File: src/rtl/seg7_scan_ctrl_pkg.sv
// Shared definitions for the multiplexed seven-segment scanner.
package seg7_scan_ctrl_pkg;

   // 1 ms per digit with the 100 MHz board clock
   localparam int unsigned DEFAULT_PRESCALE = 100000;

   typedef logic [6:0] glyph_t;

   localparam glyph_t SEG_DASH = 7'h40;

   // {g,f,e,d,c,b,a} for hex digits 0..F, entry 0 at the low end
   localparam logic [15:0][6:0] SEG_FONT = {
      7'h71, 7'h79, 7'h5E, 7'h39, 7'h7C, 7'h77, 7'h6F, 7'h7F,
      7'h07, 7'h7D, 7'h6D, 7'h66, 7'h4F, 7'h5B, 7'h06, 7'h3F
   };

   function automatic glyph_t seg_font(input logic [3:0] nib);
      return SEG_FONT[nib];
   endfunction

endpackage

File: src/rtl/seg7_scan_ctrl_bin2bcd.sv
// Sequential double-dabble: one input bit per cycle, busy for exactly IN_W cycles.
// done is high during the last busy cycle, when bcd already holds the result.
module bin2bcd_seq #(
   parameter int unsigned IN_W  = 26,
   parameter int unsigned BCD_N = 12
) (
   input  logic                 clock,
   input  logic                 reset,
   input  logic                 start,
   input  logic [IN_W-1:0]      bin,
   output logic                 busy,
   output logic                 done,
   output logic [4*BCD_N-1:0]   bcd
);

   localparam int unsigned BCD_W = 4 * BCD_N;
   localparam int unsigned CNT_W = $clog2(IN_W + 1);

   logic [IN_W-1:0]  shreg;
   logic [CNT_W-1:0] cnt;
   logic [BCD_W-1:0] adj_c;

   // add-3 correction on every BCD digit that would overflow when doubled
   always_comb begin
      adj_c = bcd;
      for (int i = 0; i < BCD_N; i++) begin
         if (bcd[4*i +: 4] >= 4'd5) adj_c[4*i +: 4] = bcd[4*i +: 4] + 4'd3;
      end
   end

   // the first shift happens on the start edge, so the result is ready one cycle before busy drops
   always_ff @(posedge clock or posedge reset) begin
      if (reset) begin
         busy  <= 1'b0;
         done  <= 1'b0;
         cnt   <= '0;
         shreg <= '0;
         bcd   <= '0;
      end else if (!busy) begin
         done <= 1'b0;
         if (start) begin
            busy  <= 1'b1;
            bcd   <= BCD_W'(bin[IN_W-1]);
            shreg <= bin << 1;
            cnt   <= CNT_W'(IN_W - 1);
            done  <= (IN_W == 1);
         end
      end else if (done) begin
         busy <= 1'b0;
         done <= 1'b0;
      end else begin
         bcd   <= {adj_c[BCD_W-2:0], shreg[IN_W-1]};
         shreg <= shreg << 1;
         cnt   <= cnt - 1'b1;
         done  <= (cnt == CNT_W'(1));
      end
   end

endmodule

File: src/rtl/seg7_scan_ctrl.sv
// Multiplexed seven-segment controller: hex or decimal load, per-digit blank/dp masks,
// leading-zero suppression and overflow dashes.
module seg7_scan_ctrl
   import seg7_scan_ctrl_pkg::*;
#(
   parameter int unsigned DIGITS   = 8,
   parameter int unsigned PRESCALE = DEFAULT_PRESCALE,
   parameter int unsigned DEC_W    = 26
) (
   input  logic                  clock,
   input  logic                  reset,
   input  logic                  wr_en,
   input  logic [4*DIGITS-1:0]   wdata,
   input  logic                  wmode,
   input  logic                  lz_en,
   input  logic [DIGITS-1:0]     blank_mask,
   input  logic [DIGITS-1:0]     dp_mask,
   output logic                  busy,
   output logic                  ovf,
   output logic [DIGITS-1:0]     dig_en,
   output logic [7:0]            seg
);

   localparam int unsigned BCD_N = DIGITS + 4;
   localparam int unsigned IDX_W = (DIGITS > 1) ? $clog2(DIGITS) : 1;
   localparam int unsigned PRE_W = $clog2(PRESCALE);

   logic [PRE_W-1:0]        presc;
   logic [IDX_W-1:0]        idx;
   logic [DIGITS-1:0][3:0]  nib;
   logic [DIGITS-1:0]       blank_r;
   logic [DIGITS-1:0]       dp_r;
   logic                    lz_r;
   logic                    dec_r;
   logic                    conv_done;
   logic [4*BCD_N-1:0]      conv_bcd;
   logic                    load_hex_c;
   logic                    load_dec_c;
   logic                    tc_c;
   logic                    suppress_c;
   logic                    lit_c;
   glyph_t                  glyph_c;

   assign load_hex_c = wr_en && !busy && !wmode;
   assign load_dec_c = wr_en && !busy && wmode;
   assign tc_c       = (presc == PRE_W'(PRESCALE - 1));

   bin2bcd_seq #(
      .IN_W  (DEC_W),
      .BCD_N (BCD_N)
   ) u_conv (
      .clock (clock),
      .reset (reset),
      .start (load_dec_c),
      .bin   (wdata[DEC_W-1:0]),
      .busy  (busy),
      .done  (conv_done),
      .bcd   (conv_bcd)
   );

   // digit scan timing
   always_ff @(posedge clock or posedge reset) begin
      if (reset) begin
         presc <= '0;
         idx   <= '0;
      end else if (tc_c) begin
         presc <= '0;
         idx   <= (idx == IDX_W'(DIGITS - 1)) ? '0 : idx + 1'b1;
      end else begin
         presc <= presc + 1'b1;
      end
   end

   // display contents; masks follow any accepted write, nibbles wait for the converter in decimal mode
   always_ff @(posedge clock or posedge reset) begin
      if (reset) begin
         nib     <= '0;
         blank_r <= '0;
         dp_r    <= '0;
         lz_r    <= 1'b0;
         dec_r   <= 1'b0;
         ovf     <= 1'b0;
      end else begin
         if (load_hex_c) begin
            nib     <= wdata;
            blank_r <= blank_mask;
            dp_r    <= dp_mask;
            lz_r    <= lz_en;
            dec_r   <= 1'b0;
            ovf     <= 1'b0;
         end else if (load_dec_c) begin
            blank_r <= blank_mask;
            dp_r    <= dp_mask;
            lz_r    <= lz_en;
         end
         if (conv_done) begin
            nib   <= conv_bcd[4*DIGITS-1:0];
            dec_r <= 1'b1;
            ovf   <= |conv_bcd[4*BCD_N-1:4*DIGITS];
         end
      end
   end

   // a digit is suppressed when it and every digit above it are zero
   always_comb begin
      suppress_c = lz_r && dec_r && !ovf && (idx != '0);
      for (int i = 0; i < DIGITS; i++) begin
         if (IDX_W'(i) >= idx && nib[i] != 4'd0) suppress_c = 1'b0;
      end
      lit_c   = !blank_r[idx] && !suppress_c;
      glyph_c = ovf ? SEG_DASH : seg_font(nib[idx]);
   end

   always_ff @(posedge clock or posedge reset) begin
      if (reset) begin
         dig_en <= '0;
         seg    <= '0;
      end else if (lit_c) begin
         dig_en <= DIGITS'(1) << idx;
         seg    <= {dp_r[idx], glyph_c};
      end else begin
         dig_en <= '0;
         seg    <= '0;
      end
   end

endmodule

File: config.mk
export PLATFORM = ihp-sg13g2
export DESIGN_NAME = seg7_scan_ctrl
export DESIGN_NICKNAME = d
export VERILOG_FILES = /design/src/rtl/seg7_scan_ctrl_pkg.sv /design/src/rtl/seg7_scan_ctrl_bin2bcd.sv /design/src/rtl/seg7_scan_ctrl.sv
export SDC_FILE = /design/constraint.sdc
export NUM_CORES = 1
export LEC_CHECK = 0
export BUFFER_PORTS_ARGS = -buffer_cell sg13g2_buf_2
export CELL_PAD_IN_SITES_DETAIL_PLACEMENT = 2
export CELL_PAD_IN_SITES_GLOBAL_PLACEMENT = 2
export CORE_UTILIZATION = 45
export CTS_BUF_LIST = sg13g2_buf_8
export DETAILED_ROUTE_END_ITERATION = 12
export PLACE_DENSITY_LB_ADDON = 0.1
export SYNTH_ARGS = -nofsm -noshare
export SYNTH_HDL_FRONTEND = slang
export SYNTH_SLANG_ARGS = --single-unit
File: constraint.sdc
create_clock -name clock -period 6.9 [get_ports clock]
set_input_delay 0 -clock clock [delete_from_list [all_inputs] [get_ports clock]]
set_output_delay 0 -clock clock [all_outputs]
set_load 0.005 [all_outputs]
File: ihp-sg13g2_excerpts/config.mk
# From ihp-sg13g2/config.mk (excerpt)
# A value set with ?= is a default, which the design's own settings replace.
export DONT_USE_CELLS += \
sg13g2_lgcp_1 \
sg13g2_sighold \
sg13g2_slgcp_1 \
sg13g2_dfrbp_2
export IO_PLACER_V ?= Metal2
export IO_PLACER_H ?= Metal3
export MIN_ROUTING_LAYER    ?= Metal2
export MAX_ROUTING_LAYER    ?= Metal5
File: ihp-sg13g2_excerpts/tech.lef
# From ihp-sg13g2/lef/sg13g2_tech.lef (excerpt)
LAYER Metal2
  TYPE ROUTING ;
  DIRECTION VERTICAL ;
  PITCH 0.48 ;
  WIDTH 0.20 ;
END Metal2
LAYER Metal3
  TYPE ROUTING ;
  DIRECTION HORIZONTAL ;
  PITCH 0.42 ;
  WIDTH 0.20 ;
END Metal3
LAYER Metal4
  TYPE ROUTING ;
  DIRECTION VERTICAL ;
  PITCH 0.48 ;
  WIDTH 0.20 ;
END Metal4
LAYER Metal5
  TYPE ROUTING ;
  DIRECTION HORIZONTAL ;
  PITCH 0.42 ;
  WIDTH 0.20 ;
END Metal5
# From ihp-sg13g2/lef/sg13g2_stdcell.lef (excerpt)
SITE CoreSite
  CLASS CORE ;
  SIZE 0.48 BY 3.78 ;
END CoreSite
File: ihp-sg13g2_excerpts/setRC.tcl
# From ihp-sg13g2/setRC.tcl (excerpt)
# kohm/um and pF/um, for estimates until the routed wires are extracted.
set_layer_rc -layer Metal2 -resistance 2.53519E-03 -capacitance 1.69121E-04
set_layer_rc -layer Metal3 -resistance 1.54329E-03 -capacitance 1.82832E-04
set_layer_rc -layer Metal4 -resistance 6.31424E-04 -capacitance 1.66454E-04
set_layer_rc -layer Metal5 -resistance 6.84051E-04 -capacitance 8.57431E-05
set_wire_rc -signal -resistance 2.07259E-03 -capacitance 1.73072E-04
set_wire_rc -clock -resistance 2.48603E-03 -capacitance 1.44812E-04
File: ihp-sg13g2_excerpts/cells.lib
/* Excerpt of the cell library that the flow read, with its values unchanged. It holds, for a
   selection of cell families, the type with the most instances after synthesis (run 1). It also
   covers part of the worst setup path after layout (run 1). Delay tables are given for some arcs of
   that path. Other cells, attributes and tables are omitted. */
/* ihp-sg13g2/lib/sg13g2_stdcell_typ_1p20V_25C.lib */
library (sg13g2_stdcell_typ_1p20V_25C) {
  delay_model : table_lookup;
  capacitive_load_unit (1,pf);
  leakage_power_unit : "1pW";
  time_unit : "1ns";
  voltage_unit : "1V";
  nom_temperature : 25;
  nom_voltage : 1.2;
  operating_conditions (sg13g2_stdcell_typ_1p20V_25C) {
    process : 1;
    temperature : 25;
    voltage : 1.2;
  }
  lu_table_template (TIMING_DELAY_7x7ds1) {
    variable_1 : input_net_transition;
    variable_2 : total_output_net_capacitance;
  }
  cell (sg13g2_a21oi_1) {
    area : 9.072;
    cell_leakage_power : 114.477;
    pin (Y) {
      direction : "output";
      function : "!((A1*A2)+B1)";
      max_capacitance : 0.3;
      timing () {
        related_pin : "A2";
        timing_sense : negative_unate;
        timing_type : combinational;
        cell_fall (TIMING_DELAY_7x7ds1) {
          index_1 ("0.0186, 0.0966, 0.174, 0.3294, 0.6408, 1.263, 2.5074");
          index_2 ("0.001, 0.0234, 0.039, 0.0648, 0.108, 0.18, 0.3");
          values ( \
            "0.0437264, 0.138243, 0.202253, 0.307777, 0.484323, 0.777835, 1.26719", \
            "0.0725252, 0.175583, 0.240124, 0.345771, 0.522307, 0.816419, 1.30523", \
            "0.0914559, 0.207923, 0.275062, 0.381905, 0.558629, 0.85247, 1.34211", \
            "0.117786, 0.261257, 0.336195, 0.449849, 0.629933, 0.924408, 1.41415", \
            "0.153592, 0.344823, 0.436272, 0.566693, 0.762833, 1.06775, 1.55973", \
            "0.200996, 0.46861, 0.587389, 0.752247, 0.983912, 1.32493, 1.84301", \
            "0.265774, 0.637842, 0.805929, 1.027, 1.32473, 1.73945, 2.33171" \
          );
        }
      }
    }
    pin (A1) {
      direction : "input";
      capacitance : 0.00301392;
    }
    pin (A2) {
      direction : "input";
      capacitance : 0.00304949;
    }
    pin (B1) {
      direction : "input";
      capacitance : 0.00287829;
    }
  }
  cell (sg13g2_buf_1) {
    area : 7.2576;
    cell_leakage_power : 110.317;
    pin (X) {
      direction : "output";
      function : "A";
      max_capacitance : 0.3;
    }
    pin (A) {
      direction : "input";
      capacitance : 0.00226339;
    }
  }
  cell (sg13g2_dfrbpq_1) {
    area : 48.9888;
    cell_leakage_power : 510.516;
    pin (Q) {
      direction : "output";
      function : "IQ";
      max_capacitance : 0.3;
      timing () {
        related_pin : "CLK";
        timing_sense : non_unate;
        timing_type : rising_edge;
        cell_fall (TIMING_DELAY_7x7ds1) {
          index_1 ("0.0186, 0.0966, 0.174, 0.3294, 0.6408, 1.263, 2.5074");
          index_2 ("0.001, 0.0234, 0.039, 0.0648, 0.108, 0.18, 0.3");
          values ( \
            "0.154285, 0.209118, 0.243731, 0.300859, 0.396453, 0.555453, 0.820278", \
            "0.191894, 0.246853, 0.281603, 0.338701, 0.434144, 0.593605, 0.857955", \
            "0.217177, 0.272107, 0.306819, 0.363899, 0.459339, 0.618299, 0.883161", \
            "0.253708, 0.308658, 0.343414, 0.400468, 0.495945, 0.654813, 0.919667", \
            "0.304544, 0.359502, 0.394272, 0.451322, 0.546755, 0.705678, 0.97054", \
            "0.373717, 0.428682, 0.463415, 0.520528, 0.615938, 0.774976, 1.03977", \
            "0.460282, 0.51517, 0.549932, 0.607023, 0.702482, 0.861511, 1.12629" \
          );
        }
      }
    }
    pin (CLK) {
      direction : "input";
      capacitance : 0.00276968;
    }
    pin (D) {
      direction : "input";
      capacitance : 0.00141962;
    }
    pin (RESET_B) {
      direction : "input";
      capacitance : 0.00508666;
    }
    ff (IQ,IQN) {
      clear : "RESET_B'";
      clocked_on : "CLK";
      next_state : "D";
    }
  }
  cell (sg13g2_nand2_1) {
    area : 7.2576;
    cell_leakage_power : 81.2456;
    pin (Y) {
      direction : "output";
      function : "!(A*B)";
      max_capacitance : 0.3;
    }
    pin (A) {
      direction : "input";
      capacitance : 0.00288593;
    }
    pin (B) {
      direction : "input";
      capacitance : 0.00297812;
    }
  }
  cell (sg13g2_nor2b_1) {
    area : 9.072;
    pin (Y) {
      direction : "output";
      function : "!(A+!B_N)";
      max_capacitance : 0.3;
      timing () {
        related_pin : "A";
        timing_sense : negative_unate;
        timing_type : combinational;
        cell_rise (TIMING_DELAY_7x7ds1) {
          index_1 ("0.0186, 0.0966, 0.174, 0.3294, 0.6408, 1.263, 2.5074");
          index_2 ("0.001, 0.0234, 0.039, 0.0648, 0.108, 0.18, 0.3");
          values ( \
            "0.035322, 0.168088, 0.258256, 0.406608, 0.655046, 1.06863, 1.75833", \
            "0.0582541, 0.20336, 0.293643, 0.442558, 0.691437, 1.1055, 1.79641", \
            "0.0706163, 0.236802, 0.328509, 0.477004, 0.725775, 1.13966, 1.83025", \
            "0.0874777, 0.29499, 0.396034, 0.549591, 0.798989, 1.21307, 1.90281", \
            "0.110197, 0.382883, 0.507566, 0.682776, 0.945476, 1.363, 2.05223", \
            "0.139934, 0.503086, 0.664438, 0.88547, 1.19399, 1.64713, 2.34657", \
            "0.178388, 0.659803, 0.878622, 1.17002, 1.56731, 2.11396, 2.89765" \
          );
        }
      }
    }
    pin (A) {
      direction : "input";
      capacitance : 0.00292348;
    }
    pin (B_N) {
      direction : "input";
      capacitance : 0.00226593;
    }
  }
  cell (sg13g2_o21ai_1) {
    area : 9.072;
    cell_leakage_power : 126.64;
    pin (Y) {
      direction : "output";
      function : "!((A1+A2)*B1)";
      max_capacitance : 0.3;
    }
    pin (A1) {
      direction : "input";
      capacitance : 0.00337155;
    }
    pin (A2) {
      direction : "input";
      capacitance : 0.0033406;
    }
    pin (B1) {
      direction : "input";
      capacitance : 0.00320963;
    }
  }
}
### The excerpt's cells in the synthesized netlist (run 1)

Instances and area:

| library cell | number | total area (um^2) |
|---|---|---|
| dfrbpq_1 | 167 | 8181.1 |
| o21ai_1 | 125 | 1134.0 |
| nand2_1 | 119 | 863.7 |
| a21oi_1 | 87 | 789.3 |
| buf_1 | 81 | 587.9 |
| nor2b_1 | 31 | 281.2 |
| other types (30) | 336 | 3853.3 |
| all cells | 946 | 15690.4 |

### Cell delays on the worst setup path of the routed design (run 1)

Extracted parasitics: loads include the wires, and delays are computed at the effective capacitance, not at the whole load.

| launch | value |
|---|---|
| path type | flip-flop to flip-flop |
| clock arrival at the launching flip-flop | 0.3055 ns |

Arc by arc:

| library cell | timing arc | transitions | wire delay to the input (ns) | slew at the input (ns) | fanout | load (pF) | arc delay (ns) |
|---|---|---|---|---|---|---|---|
| dfrbpq_1 | CLK to Q | rise to fall | 0.0000 | 0.0290 | 4 | 0.0135 | 0.1899 |
| nor2b_1 | A to Y | fall to rise | 0.0001 | 0.0496 | 7 | 0.0464 | 0.3141 |
| a21oi_1 | A2 to Y | rise to fall | 0.0003 | 0.3891 | 7 | 0.0296 | 0.3081 |
| buf_1 | A to X | fall to fall | 0.0002 | 0.2250 | 7 | 0.0436 | 0.2178 |
| buf_1 | A to X | fall to fall | 0.0020 | 0.1412 | 5 | 0.0228 | 0.1528 |
| buf_1 | A to X | fall to fall | 0.0002 | 0.0793 | 7 | 0.0290 | 0.1469 |
| buf_1 | A to X | fall to fall | 0.0002 | 0.0957 | 6 | 0.0236 | 0.1420 |
| buf_1 | A to X | fall to fall | 0.0002 | 0.0797 | 6 | 0.0269 | 0.1424 |
| nand2_1 | B to Y | fall to rise | 0.0001 | 0.0895 | 1 | 0.0078 | 0.0739 |
| o21ai_1 | B1 to Y | rise to fall | 0.0001 | 0.0555 | 1 | 0.0048 | 0.0581 |

| end of the path | value |
|---|---|
| arrival time | 2.0549 ns |
| data required time | 7.0823 ns |
| path slack | 5.0275 ns |

==> results.py, run 1 <==
metrics = {
    "sta": {
        "clock_skew_ns": 0.00923,
        "report.final.hold_viol_count": 0,
        "worst_slew_margin_rel_pct": 84.5,
        "post_route_setup_slack_ns": 5.03,
        "pins_over_their_fanout_limit": 1,
        "report.final.setup_viol": 0,
        "worst_slew_pin_slew_ns": 0.389,
        "final_min_period_over_clock_period_pct": 27.1,
        "max_freq_ghz": 0.534,
        "totalNegativeSetupSlack_ns": 0,
        "final_period_minus_worst_setup_slack_ns": 1.87,
        "grt_setup_unrepaired": "false",
        "drv_slew": 0,
    },
    "synthesis": {
        "yosysTopAreaCell": "dfrbpq_1",
        "yosys.area_share.xor_xnor_pct": 2.59,
        "synthTopCellsByCount": "dfrbpq_1 (167), o21ai_1 (125), nand2_1 (119), a21oi_1 (87), buf_1 (81)",
        "yosys.cell_types.count": 36,
        "synth_top_cell_area_share_pct": 52.1,
        "post_synthesis_sequential_element_count": 167,
        "yosys_warnings": 1,
        "synthCells": 946,
        "synth_comb_area_leader": "simple AND/OR/NAND/NOR gates",
        "mappedNetlistNets": 999,
        "synth_compound_area_share_pct": 14.9,
        "synth.top_cells.by_area": "dfrbpq_1 (52%), o21ai_1 (7.2%), nand2_1 (5.5%)",
        "synth.area.mux_share_pct": 5.85,
        "yosys.area_share.simple_pct": 18.8,
        "seq_area_frac_synth_pct": 52.1,
        "synth_most_common_cell": "dfrbpq_1",
        "syn_area_per_cell_um2": 16.6,
        "ys_dominant_reg_cell": "dfrbpq_1",
        "synthesis.area_um2": 15700,
    },
    "floorplan": {
        "die_area_um2": 49200,
        "coreArea_um2": 34500,
        "pin_count": 71,
        "initial_core_util_pct": 45.5,
        "nWellTaps": 0,
        "die_height_um": 222,
        "die_x_um": 222,
        "rows": 49,
    },
    "layout": {
        "insertedDiodeCount": 0,
        "drive_gt1_share_pct": 11.7,
        "final_net_count": 1168,
        "flow.area_growth_from_synthesis_pct": 16.1,
        "design_area_um2": 18200,
    },
    "drt": {
        "initialDrtViolationCount": 388,
        "ant_nets": 0,
        "post_drt_wl_per_cell_um": 32.2,
        "vias_per_std_cell": 6.59,
        "via_count": 7382,
        "totalWireLength_um": 36100,
        "drt_pre_antenna_iters": 4,
        "detail_route.drc_violations": 0,
    },
    "global_routing": {
        "wire_length_of_the_first_global_routing_pass_um": 57200,
        "first_global_vias": 7969,
        "grt_overflow_total": 0,
        "grt_max_degree": 17,
        "total_routing_usage_gr_pct": 10.0,
        "antenna_violations_before_repair": 0,
    },
    "critical_path": {
        "critical_path_required_ns": 7.08,
        "critPathMostFrequentCell": "buf_1",
        "delay_of_the_slowest_cell_on_the_worst_path_ns": 0.31,
        "timing.critical_path.to_type": "register",
        "worstSetupPathType": "register to register",
        "cp_data_arrival_time_ns": 2.05,
        "critical-path-top-delay-family": "buffers and inverters",
        "critical_path_peak_fanout": 7,
        "crit_path_top_delay_cell": "nor2b_1",
        "crit_path_start_kind": "register",
        "critical_path.n_buffers_inverters": 5,
        "critical_path.cell_chain": "nor2b_1 -> a21oi_1 -> buf_1 -> buf_1 -> buf_1 -> buf_1 -> buf_1 -> nand2_1 -> o21ai_1",
    },
    "cts": {
        "ctsLongestPathBuffers": 3,
        "clockRootBuffer": "buf_8",
        "cts_tree": "done",
        "cts_made_buffers": 49,
        "htreeDepth": 5,
        "total_setup_buffers_inserted_after_cts": 0,
        "clk_pin_slew_ns": 0.03,
        "insertion_delay_ns": 0.31,
        "cts_num_sinks": 167,
    },
    "placed_design": {
        "numPortBuffers": 70,
        "preCtsSetupSlack_ns": 5.08,
        "gp_congestion": 0.489,
        "place_area_um2": 16200,
        "detailed_place_hpwl_um": 26200,
    },
    "hold_path": {
        "timing.hold.worst.class": "input port to register",
    },
    "pwr": {
        "finalPower_mw": 3.69,
        "leakage_power_summed_over_all_cells_nw": 1110,
        "power_density_nw_per_um2": 202,
        "vdd_drop_max_v": 0.00417,
    },
    "outcome": {
        "outcome": "finished with violations",
        "violations": "max-fanout violations",
    },
    "job": {
        "drv_cap": 0,
    },
}
==> state kept, by name, indices dropped and copies added (netlist names), 5 cells and up <==
register and cells:
dig_en 8, seg 8, u_conv.shreg 25, dp_r 8, presc 17, nib 32, u_conv.cnt 5, u_conv.bcd 48
blank_r 8
==> repair_timing <==
action                                 in CTS  in global routing
hold buffers                               50                  0
endpoints found under the hold margin      72                  0
resized for setup                           0                  0
==> worst paths after layout <==
kind,cells past startpoint,startpoint,slack (ns),end
setup / recovery,9,u_conv.busy$_DFF_PP0_,5.03,u_conv.shreg[14]$_DFFE_PP0P_
hold / removal,4,wmode,0.03,u_conv.cnt[2]$_DFFE_PP0P_
setup reg to reg,9,u_conv.busy$_DFF_PP0_,5.03,u_conv.shreg[14]$_DFFE_PP0P_
hold reg to reg,1,presc[4]$_DFF_PP0_,0.28,presc[4]$_DFF_PP0_
max in group asynchronous,8,reset,5.46,u_conv.shreg[14]$_DFFE_PP0P_
min in group asynchronous,2,reset,0.04,presc[7]$_DFF_PP0_
==> through the flow <==
stage / hold slack (ns) / instances / utilization [%]
floorplan: 0.122 / 946 / -
global placement: 0.194 / 1014 / 47.0
detailed placement: 0.192 / 1014 / 47.0
CTS: 0.0137 / 1120 / 52.8
global route: 0.0270 / 1120 / 52.8
finish: 0.0278 / 1120 / 52.8
==> routing by layer <==
layer / GRT usage (%) / vias up / routed length (µm) / part of all wire, %
Metal1: - / 3711 / - / -
Metal2: 27.4 / 3570 / 20800 / 58
Metal3: 14.0 / 97 / 14600 / 40
Metal4: 0.0269 / 4 / 737 / 2.0
Metal5: 0 / - / 20 / 0.055
==> kinds of logic (layout without fill, tap and decap cells) <==
logic type / Yosys count / count (layout)
simple gates: 348 / 348
xor+xnor: 28 / 28
buf+inv: 114 / 288
mux: 44 / 44
flops: 167 / 167
compound gates: 245 / 245
==> where the power goes <==
part | internal (mW) | switching [mW]
combinational | 0.362 | 0.479
clock | 0.523 | 0.296
sequential | 1.80 | 0.223
total | 2.69 | 0.998
==> cells in the final DEF, fill, tap and decap left out, types with 4 or more instances in the layout <==
cell type / synthesis / layout
a21o_1: 6 / 6
a21oi_1: 87 / 87
a221oi_1: 12 / 12
a22oi_1: 14 / 14
and2_1: 29 / 29
and4_1: 4 / 4
buf_1: 81 / 92
buf_2: 7 / 70
buf_8: 5 / 49
dfrbpq_1: 167 / 167
dlygate4sd3_1: 0 / 50
inv_1: 18 / 25
mux2_1: 38 / 38
mux4_1: 6 / 6
nand2_1: 119 / 119
nand2b_1: 7 / 7
nand3_1: 21 / 21
nand4_1: 7 / 7
nor2_1: 70 / 70
nor2b_1: 31 / 31
nor3_1: 22 / 22
nor4_1: 8 / 8
o21ai_1: 125 / 125
or2_1: 14 / 14
or3_1: 5 / 5
xnor2_1: 16 / 16
xor2_1: 12 / 12
==> tightest hold or removal path, stage by stage <==
cell and delay [ns]:
buf_2 0.08, nand2_1 0.10, nand3_1 0.06, nand2_1 0.05
==> layout make-up <==
| cell class | count | area (µm²) |
|---|---|---|
| clock buffers | 49 | 1160 |
| clock inverters | 7 | 38.1 |
| flip-flops and latches | 167 | 8180 |
| multi-input cells | 665 | 6610 |
| repair buffers | 212 | 2120 |
| fillers | 2075 | 16300 |
| inverters | 20 | 116 |
Note: power is estimated with default switching activity, not from simulation.
==> inputs of run 2 (changes only) <==
Settings changed: ABC_AREA set to 1, CORE_UTILIZATION 45 to 37.
Clock period 6.9 ns to 1.6 ns, I/O delays scaled along.
==> results.py, run 2 <==
metrics = {
    "cts": {
        "ctsLongestPathBuffers": 3,
        "clk_pin_slew_ns": 0.03,
        "clockRootBuffer": "buf_8",
        "cts_num_sinks": 167,
        "cts_tree": "done",
        "cts_made_buffers": 49,
        "htreeDepth": 5,
        "insertion_delay_ns": 0.31,
    },
    "layout": {
        "largest_registers": "u_conv.bcd: 48 flops, nib: 32 flops, u_conv.shreg: 25 flops",
        "largest_reg_flops": 48,
        "layout.cells.most_common_list": "nand2_1 (173), dfrbpq_1 (166), o21ai_1 (153)",
        "fill_cells": 2659,
        "stdcell_count": 1189,
        "flow.area_growth_from_synthesis_pct": 18.8,
        "final_net_count": 1237,
        "mostFrequentLayoutCell": "nand2_1",
        "drive_gt1_share_pct": 13.9,
        "insertedDiodeCount": 0,
        "largest_register": "u_conv.bcd",
    },
    "drt": {
        "dr_wl_metal4_um": 300,
        "initialDrtViolationCount": 304,
        "detail_route.drc_violations": 0,
        "via_count": 7162,
        "vias_per_std_cell": 6.02,
        "ant_nets": 0,
        "drt_pre_antenna_iters": 5,
        "drt-metal2-wl_um": 20000,
        "routed-wl-metal3_um": 14600,
        "post_drt_wl_per_cell_um": 29.4,
        "highest-signal-layer": "Metal4",
        "totalWireLength_um": 35000,
    },
    "synthesis": {
        "syn_area_per_cell_um2": 15.6,
        "synthCells": 973,
        "post_synthesis_sequential_element_count": 167,
        "yosysTopAreaCell": "dfrbpq_1",
        "yosys_warnings": 1,
        "yosys.area_share.simple_pct": 18.0,
        "mappedNetlistNets": 1026,
        "synthesis.area_um2": 15200,
        "synth_top_cell_area_share_pct": 53.8,
        "synthTopCellsByCount": "nand2_1 (175), dfrbpq_1 (167), o21ai_1 (153), inv_1 (140), nor2_1 (53)",
        "yosys.area_share.xor_xnor_pct": 1.05,
        "ys_dominant_reg_cell": "dfrbpq_1",
        "synth_comb_area_leader": "simple AND/OR/NAND/NOR gates",
        "seq_area_frac_synth_pct": 53.8,
        "synth.area.mux_share_pct": 5.49,
        "synth_compound_area_share_pct": 14.2,
        "synth.top_cells.by_area": "dfrbpq_1 (54%), o21ai_1 (9.1%), nand2_1 (8.4%)",
        "yosys.cell_types.count": 30,
        "synth_most_common_cell": "nand2_1",
    },
    "pwr": {
        "power_density_nw_per_um2": 894,
        "switching_share_pct": 26.3,
        "vdd_drop_max_v": 0.0164,
        "total_switching_power_mw": 4.25,
        "p_int_mw": 11.9,
        "power.sequential.fraction_pct": 53.7,
        "clockPowerShare_pct": 22.0,
        "relative_contribution_of_combinational_cells_to_total_power_pct": 24.3,
        "leakage_power_summed_over_all_cells_nw": 1470,
    },
    "sta": {
        "drv_slew": 0,
        "totalNegativeSetupSlack_ns": 0,
        "clock_skew_ns": 0.00822,
        "pins_over_their_fanout_limit": 1,
        "worst_slew_pin_slew_ns": 0.266,
        "final_min_period_over_clock_period_pct": 91.3,
        "grt_setup_unrepaired": "false",
        "report.final.hold_viol_count": 0,
        "final_period_minus_worst_setup_slack_ns": 1.46,
        "max_freq_ghz": 0.685,
        "worst_slew_margin_rel_pct": 89.4,
        "report.final.setup_viol": 0,
    },
    "placed_design": {
        "numPlacedInstances": 1101,
        "gp_congestion": 0.486,
        "detailed_place_hpwl_um": 26500,
        "numPortBuffers": 70,
    },
    "floorplan": {
        "coreArea_um2": 40500,
        "nWellTaps": 0,
        "pin_count": 71,
        "rows": 53,
        "die_x_um": 238,
        "die_area_um2": 56500,
        "die_height_um": 238,
        "initial_core_util_pct": 37.6,
    },
    "critical_path": {
        "critical_path.cell_chain": "inv_4 -> nor2_2 -> buf_2 -> a22oi_1 -> nand3_1 -> nor2b_1 -> buf_1 -> nand2_1 -> nand2_1 -> a21oi_1 -> nor3_1",
        "crit_path_start_kind": "register",
        "delay_of_the_slowest_cell_on_the_worst_path_ns": 0.25,
        "critPathMostFrequentCell": "nand2_1",
        "critical-path-top-delay-family": "simple AND/OR/NAND/NOR gates",
        "critical_path.n_buffers_inverters": 3,
        "worstSetupPathType": "register to register",
        "timing.critical_path.to_type": "register",
        "critical_path_required_ns": 1.77,
        "critical_path_peak_fanout": 7,
        "critical_path.reg2reg.startpoint": "idx[0]$_DFFE_PP0P_",
        "cp_data_arrival_time_ns": 1.63,
        "rrSetupSlack_ns": 0.14,
        "regToRegEndpoint": "seg[0]$_DFF_PP0_",
        "crit_path_top_delay_cell": "dfrbpq_1",
        "number_of_cells_on_the_worst_reg_to_reg_path": 11,
    },
    "global_routing": {
        "wire_length_of_the_first_global_routing_pass_um": 55400,
        "first_global_vias": 8061,
        "total_routing_usage_gr_pct": 8.25,
        "grt_overflow_total": 0,
        "grt_max_degree": 17,
        "antenna_violations_before_repair": 0,
    },
    "outcome": {
        "violations": "max-fanout violations",
        "outcome": "finished with violations",
    },
    "hold_path": {
        "holdPathStages": 5,
        "whs_endpoint": "nib[24]$_DFFE_PP0P_",
        "timing.hold.worst.class": "input port to register",
        "worstHoldStart": "wdata[24]",
    },
    "job": {
        "drv_cap": 0,
    },
}
==> run 2: cell types whose count changed after synthesis, moves of 13 or more <==
cell and change:
nor2b_1 -28, and2_1 -27, buf_1 -50, nand2_1 +56
inv_1 +122, nor2_1 -17, nand3_1 +30, or2_1 -13
o21ai_1 +28, a21oi_1 -54
==> run 2: per-layer routing <==
metal	vias up	track usage, %
Metal1	3781	-
Metal4	0	0
Metal3	42	12.5
Metal2	3339	21.5
Metal5	-	0
==> run 2: timing repair <==
| item | CTS | global route |
|---|---|---|
| hold buffers | 30 | 0 |
| resized for setup | 2 | 8 |
| setup buffers | 0 | 2 |
| endpoints found under the hold margin | 34 | 0 |
| setup endpoints to repair | 1 | 9 |
==> run 2: cell type report <==
| class | instances | area (µm²) | share of cell area (%) |
|---|---|---|---|
| clock buffer | 49 | 1160 | 6.40 |
| clock inverter | 7 | 38.1 | 0.211 |
| inverter | 143 | 800 | 4.43 |
| multi-input combinational | 620 | 5910 | 32.7 |
| sequential | 167 | 8180 | 45.3 |
| timing repair buffer | 203 | 1980 | 11.0 |
==> run 2: worst max path at each step <==
stage | from | to | depth (start not counted)
2_1_floorplan | presc[0]$_DFF_PP0_ | presc[16]$_DFF_PP0_ | 8
3_3_place_gp | idx[1]$_DFFE_PP0P_ | seg[5]$_DFF_PP0_ | 10
3_5_place_dp | idx[1]$_DFFE_PP0P_ | seg[5]$_DFF_PP0_ | 10
4_1_cts | idx[0]$_DFFE_PP0P_ | seg[5]$_DFF_PP0_ | 14
5_1_grt | idx[0]$_DFFE_PP0P_ | seg[5]$_DFF_PP0_ | 10
6_report | idx[0]$_DFFE_PP0P_ | seg[0]$_DFF_PP0_ | 11
==> run 2: per-stage QoR <==
stage | worst slack (ns) | instance area [µm²] | utilization, % | power, mW | hold slack (ns)
2_1_floorplan | 0.319 | 15200 | - | 11.2 | 0.124
3_3_place_gp | 0.115 | 16300 | 40.4 | 12.5 | 0.194
3_5_place_dp | -0.0264 | 16300 | 40.4 | 12.6 | 0.195
4_1_cts | 0.0223 | 18000 | 44.5 | 16.3 | 0.000932
5_1_grt | 0.0126 | 18100 | 44.6 | 17.1 | 0.00560
6_report | 0.139 | 18100 | 44.6 | 16.2 | 0.0144
==> run 2: power groups by stage <==
stage,clock network (mW),logic (mW),registers [mW]
after floorplan,0,2.80,8.45
after global placement,0,3.77,8.73
after detailed placement,0,3.86,8.75
after CTS,3.61,3.96,8.70
after global routing,3.79,4.48,8.83
final,3.55,3.92,8.68
==> run 2: tightest hold or removal path, stage by stage <==
cell	delay (ns)
buf_2	0.06
inv_1	0.07
o21ai_1	0.07
nand2_1	0.04
o21ai_1	0.04
==> run 2: cell families after synthesis <==
logic type | Yosys count
buf+inv | 186
mux | 46
xor+xnor | 11
simple gates | 338
flops | 167
compound gates | 225
==> inputs of run 3 (changes only) <==
Settings changed: BUFFER_PORTS_ARGS -buffer_cell sg13g2_buf_2 to -buffer_cell sg13g2_buf_4.
==> results.py, run 3 (synthesized netlist as in run 2, its figures left out) <==
metrics = {
    "cts": {
        "ctsLongestPathBuffers": 3,
        "htreeDepth": 5,
        "clk_pin_slew_ns": 0.03,
        "cts_tree": "done",
        "insertion_delay_ns": 0.31,
        "cts_num_sinks": 167,
        "clockRootBuffer": "buf_8",
        "cts_made_buffers": 49,
    },
    "outcome": {
        "violations": "max-fanout violations",
        "outcome": "finished with violations",
    },
    "drt": {
        "totalWireLength_um": 34600,
        "drt_pre_antenna_iters": 4,
        "vias_per_std_cell": 5.94,
        "post_drt_wl_per_cell_um": 28.9,
        "initialDrtViolationCount": 302,
        "detail_route.drc_violations": 0,
        "via_count": 7119,
        "ant_nets": 0,
    },
    "placed_design": {
        "detailed_place_hpwl_um": 26600,
        "preCtsSetupSlack_ns": 0.0779,
        "place_area_um2": 16700,
        "gp_congestion": 0.485,
        "numPortBuffers": 70,
    },
    "sta": {
        "final_min_period_over_clock_period_pct": 90.4,
        "report.final.setup_viol": 0,
        "grt_setup_unrepaired": "false",
        "max_freq_ghz": 0.691,
        "totalNegativeSetupSlack_ns": 0,
        "worst_slew_margin_rel_pct": 85.6,
        "post_route_setup_slack_ns": 0.154,
        "pins_over_their_fanout_limit": 1,
        "final_period_minus_worst_setup_slack_ns": 1.45,
        "whs_ns": 0.0175,
        "worst_slew_pin_slew_ns": 0.361,
        "drv_slew": 0,
        "clock_skew_ns": 0.00889,
        "report.final.hold_viol_count": 0,
    },
    "global_routing": {
        "wire_length_of_the_first_global_routing_pass_um": 54900,
        "total_routing_usage_gr_pct": 8.22,
        "grt_max_degree": 17,
        "first_global_vias": 7978,
        "grt_overflow_total": 0,
        "antenna_violations_before_repair": 0,
    },
    "layout": {
        "design_area_um2": 18500,
        "final_net_count": 1246,
        "mostFrequentLayoutCell": "nand2_1",
        "finish.utilization_pct": 45.8,
        "flow.area_growth_from_synthesis_pct": 21.8,
        "layout.cells.most_common_list": "nand2_1 (173), dfrbpq_1 (166), o21ai_1 (153)",
        "insertedDiodeCount": 0,
        "fill_cells": 2636,
        "drive_gt1_share_pct": 13.4,
        "largest_register": "u_conv.bcd",
        "largest_registers": "u_conv.bcd: 48 flops, nib: 32 flops, u_conv.shreg: 25 flops",
        "largest_reg_flops": 48,
    },
    "critical_path": {
        "timing.critical_path.to_type": "register",
        "critical_path_required_ns": 1.78,
        "rrSetupSlack_ns": 0.15,
        "number_of_cells_on_the_worst_reg_to_reg_path": 12,
        "crit_path_start_kind": "register",
        "critical_path_peak_fanout": 6,
        "worstSetupPathType": "register to register",
        "regToRegEndpoint": "seg[5]$_DFF_PP0_",
        "cp_data_arrival_time_ns": 1.62,
        "critical_path.reg2reg.startpoint": "idx[0]$_DFFE_PP0P_",
    },
    "job": {
        "drv_cap": 0,
    },
    "floorplan": {
        "initial_core_util_pct": 37.6,
        "nWellTaps": 0,
        "rows": 53,
        "die_x_um": 238,
        "pin_count": 71,
        "coreArea_um2": 40500,
        "die_height_um": 238,
        "die_area_um2": 56500,
    },
    "hold_path": {
        "whs_endpoint": "u_conv.shreg[10]$_DFFE_PP0P_",
        "timing.hold.worst.class": "input port to register",
        "worstHoldStart": "wdata[9]",
        "holdPathStages": 4,
    },
    "pwr": {
        "leakage_power_summed_over_all_cells_nw": 1460,
        "vdd_drop_max_v": 0.0134,
        "power_density_nw_per_um2": 878,
    },
}
## run 3: layer usage
metal | share of wire [%] | wire length [µm] | track usage [%]
Metal5 | 0 | 0 | 0
Metal4 | 0.55 | 191 | 0
Metal3 | 42 | 14600 | 12.5
Metal2 | 57 | 19900 | 21.3
## run 3: final cells by class
class | count | area, µm² | share of cell area (%)
flip-flops and latches | 167 | 8180 | 44.2
clock buffers | 49 | 1160 | 6.24
repair buffers | 212 | 2440 | 13.2
clock inverters | 7 | 38.1 | 0.206
inverters | 143 | 800 | 4.32
multi-input cells | 620 | 5910 | 31.9
## run 3: how the worst max path moves through the flow
| stage | startpoint | to | cells after the start |
|---|---|---|---|
| 2_1_floorplan | presc[0]$_DFF_PP0_ | presc[16]$_DFF_PP0_ | 8 |
| 6_report | idx[0]$_DFFE_PP0P_ | seg[5]$_DFF_PP0_ | 12 |
| 3_5_place_dp | idx[1]$_DFFE_PP0P_ | seg[5]$_DFF_PP0_ | 10 |
| 4_1_cts | idx[1]$_DFFE_PP0P_ | seg[0]$_DFF_PP0_ | 9 |
| 5_1_grt | idx[0]$_DFFE_PP0P_ | seg[6]$_DFF_PP0_ | 12 |
| 3_3_place_gp | idx[1]$_DFFE_PP0P_ | seg[5]$_DFF_PP0_ | 10 |
## run 3: stage by stage
| step | power [mW] | cells |
|---|---|---|
| finish | 16.3 | 1198 |
| global route | 17.2 | 1198 |
| CTS | 16.3 | 1193 |
| detailed placement | 12.7 | 1105 |
| global placement | 12.6 | 1105 |
| floorplan | 11.2 | 973 |
## run 3: worst max-delay path, stage by stage (launching register included)
cell,delay (ns)
dfrbpq_1,0.25
nand2_2,0.08
inv_1,0.13
nand2_1,0.09
nand3_1,0.05
nor2_1,0.03
nand2b_2,0.16
inv_1,0.09
nand2_1,0.08
nand2_1,0.10
inv_1,0.06
o21ai_1,0.11
a21oi_1,0.09
## run 3: what timing repair did
action,in CTS,in global routing
endpoints found under the hold margin,33,0
gates resized for setup,0,13
setup buffers,0,5
endpoints found under the setup margin,0,11
hold buffers,32,0
## run 3: where the power goes
part           total (mW)  switching (mW)  internal (mW)
sequential           8.69           0.701           7.98
clock                3.52            1.26           2.25
combinational        4.07            2.30           1.76
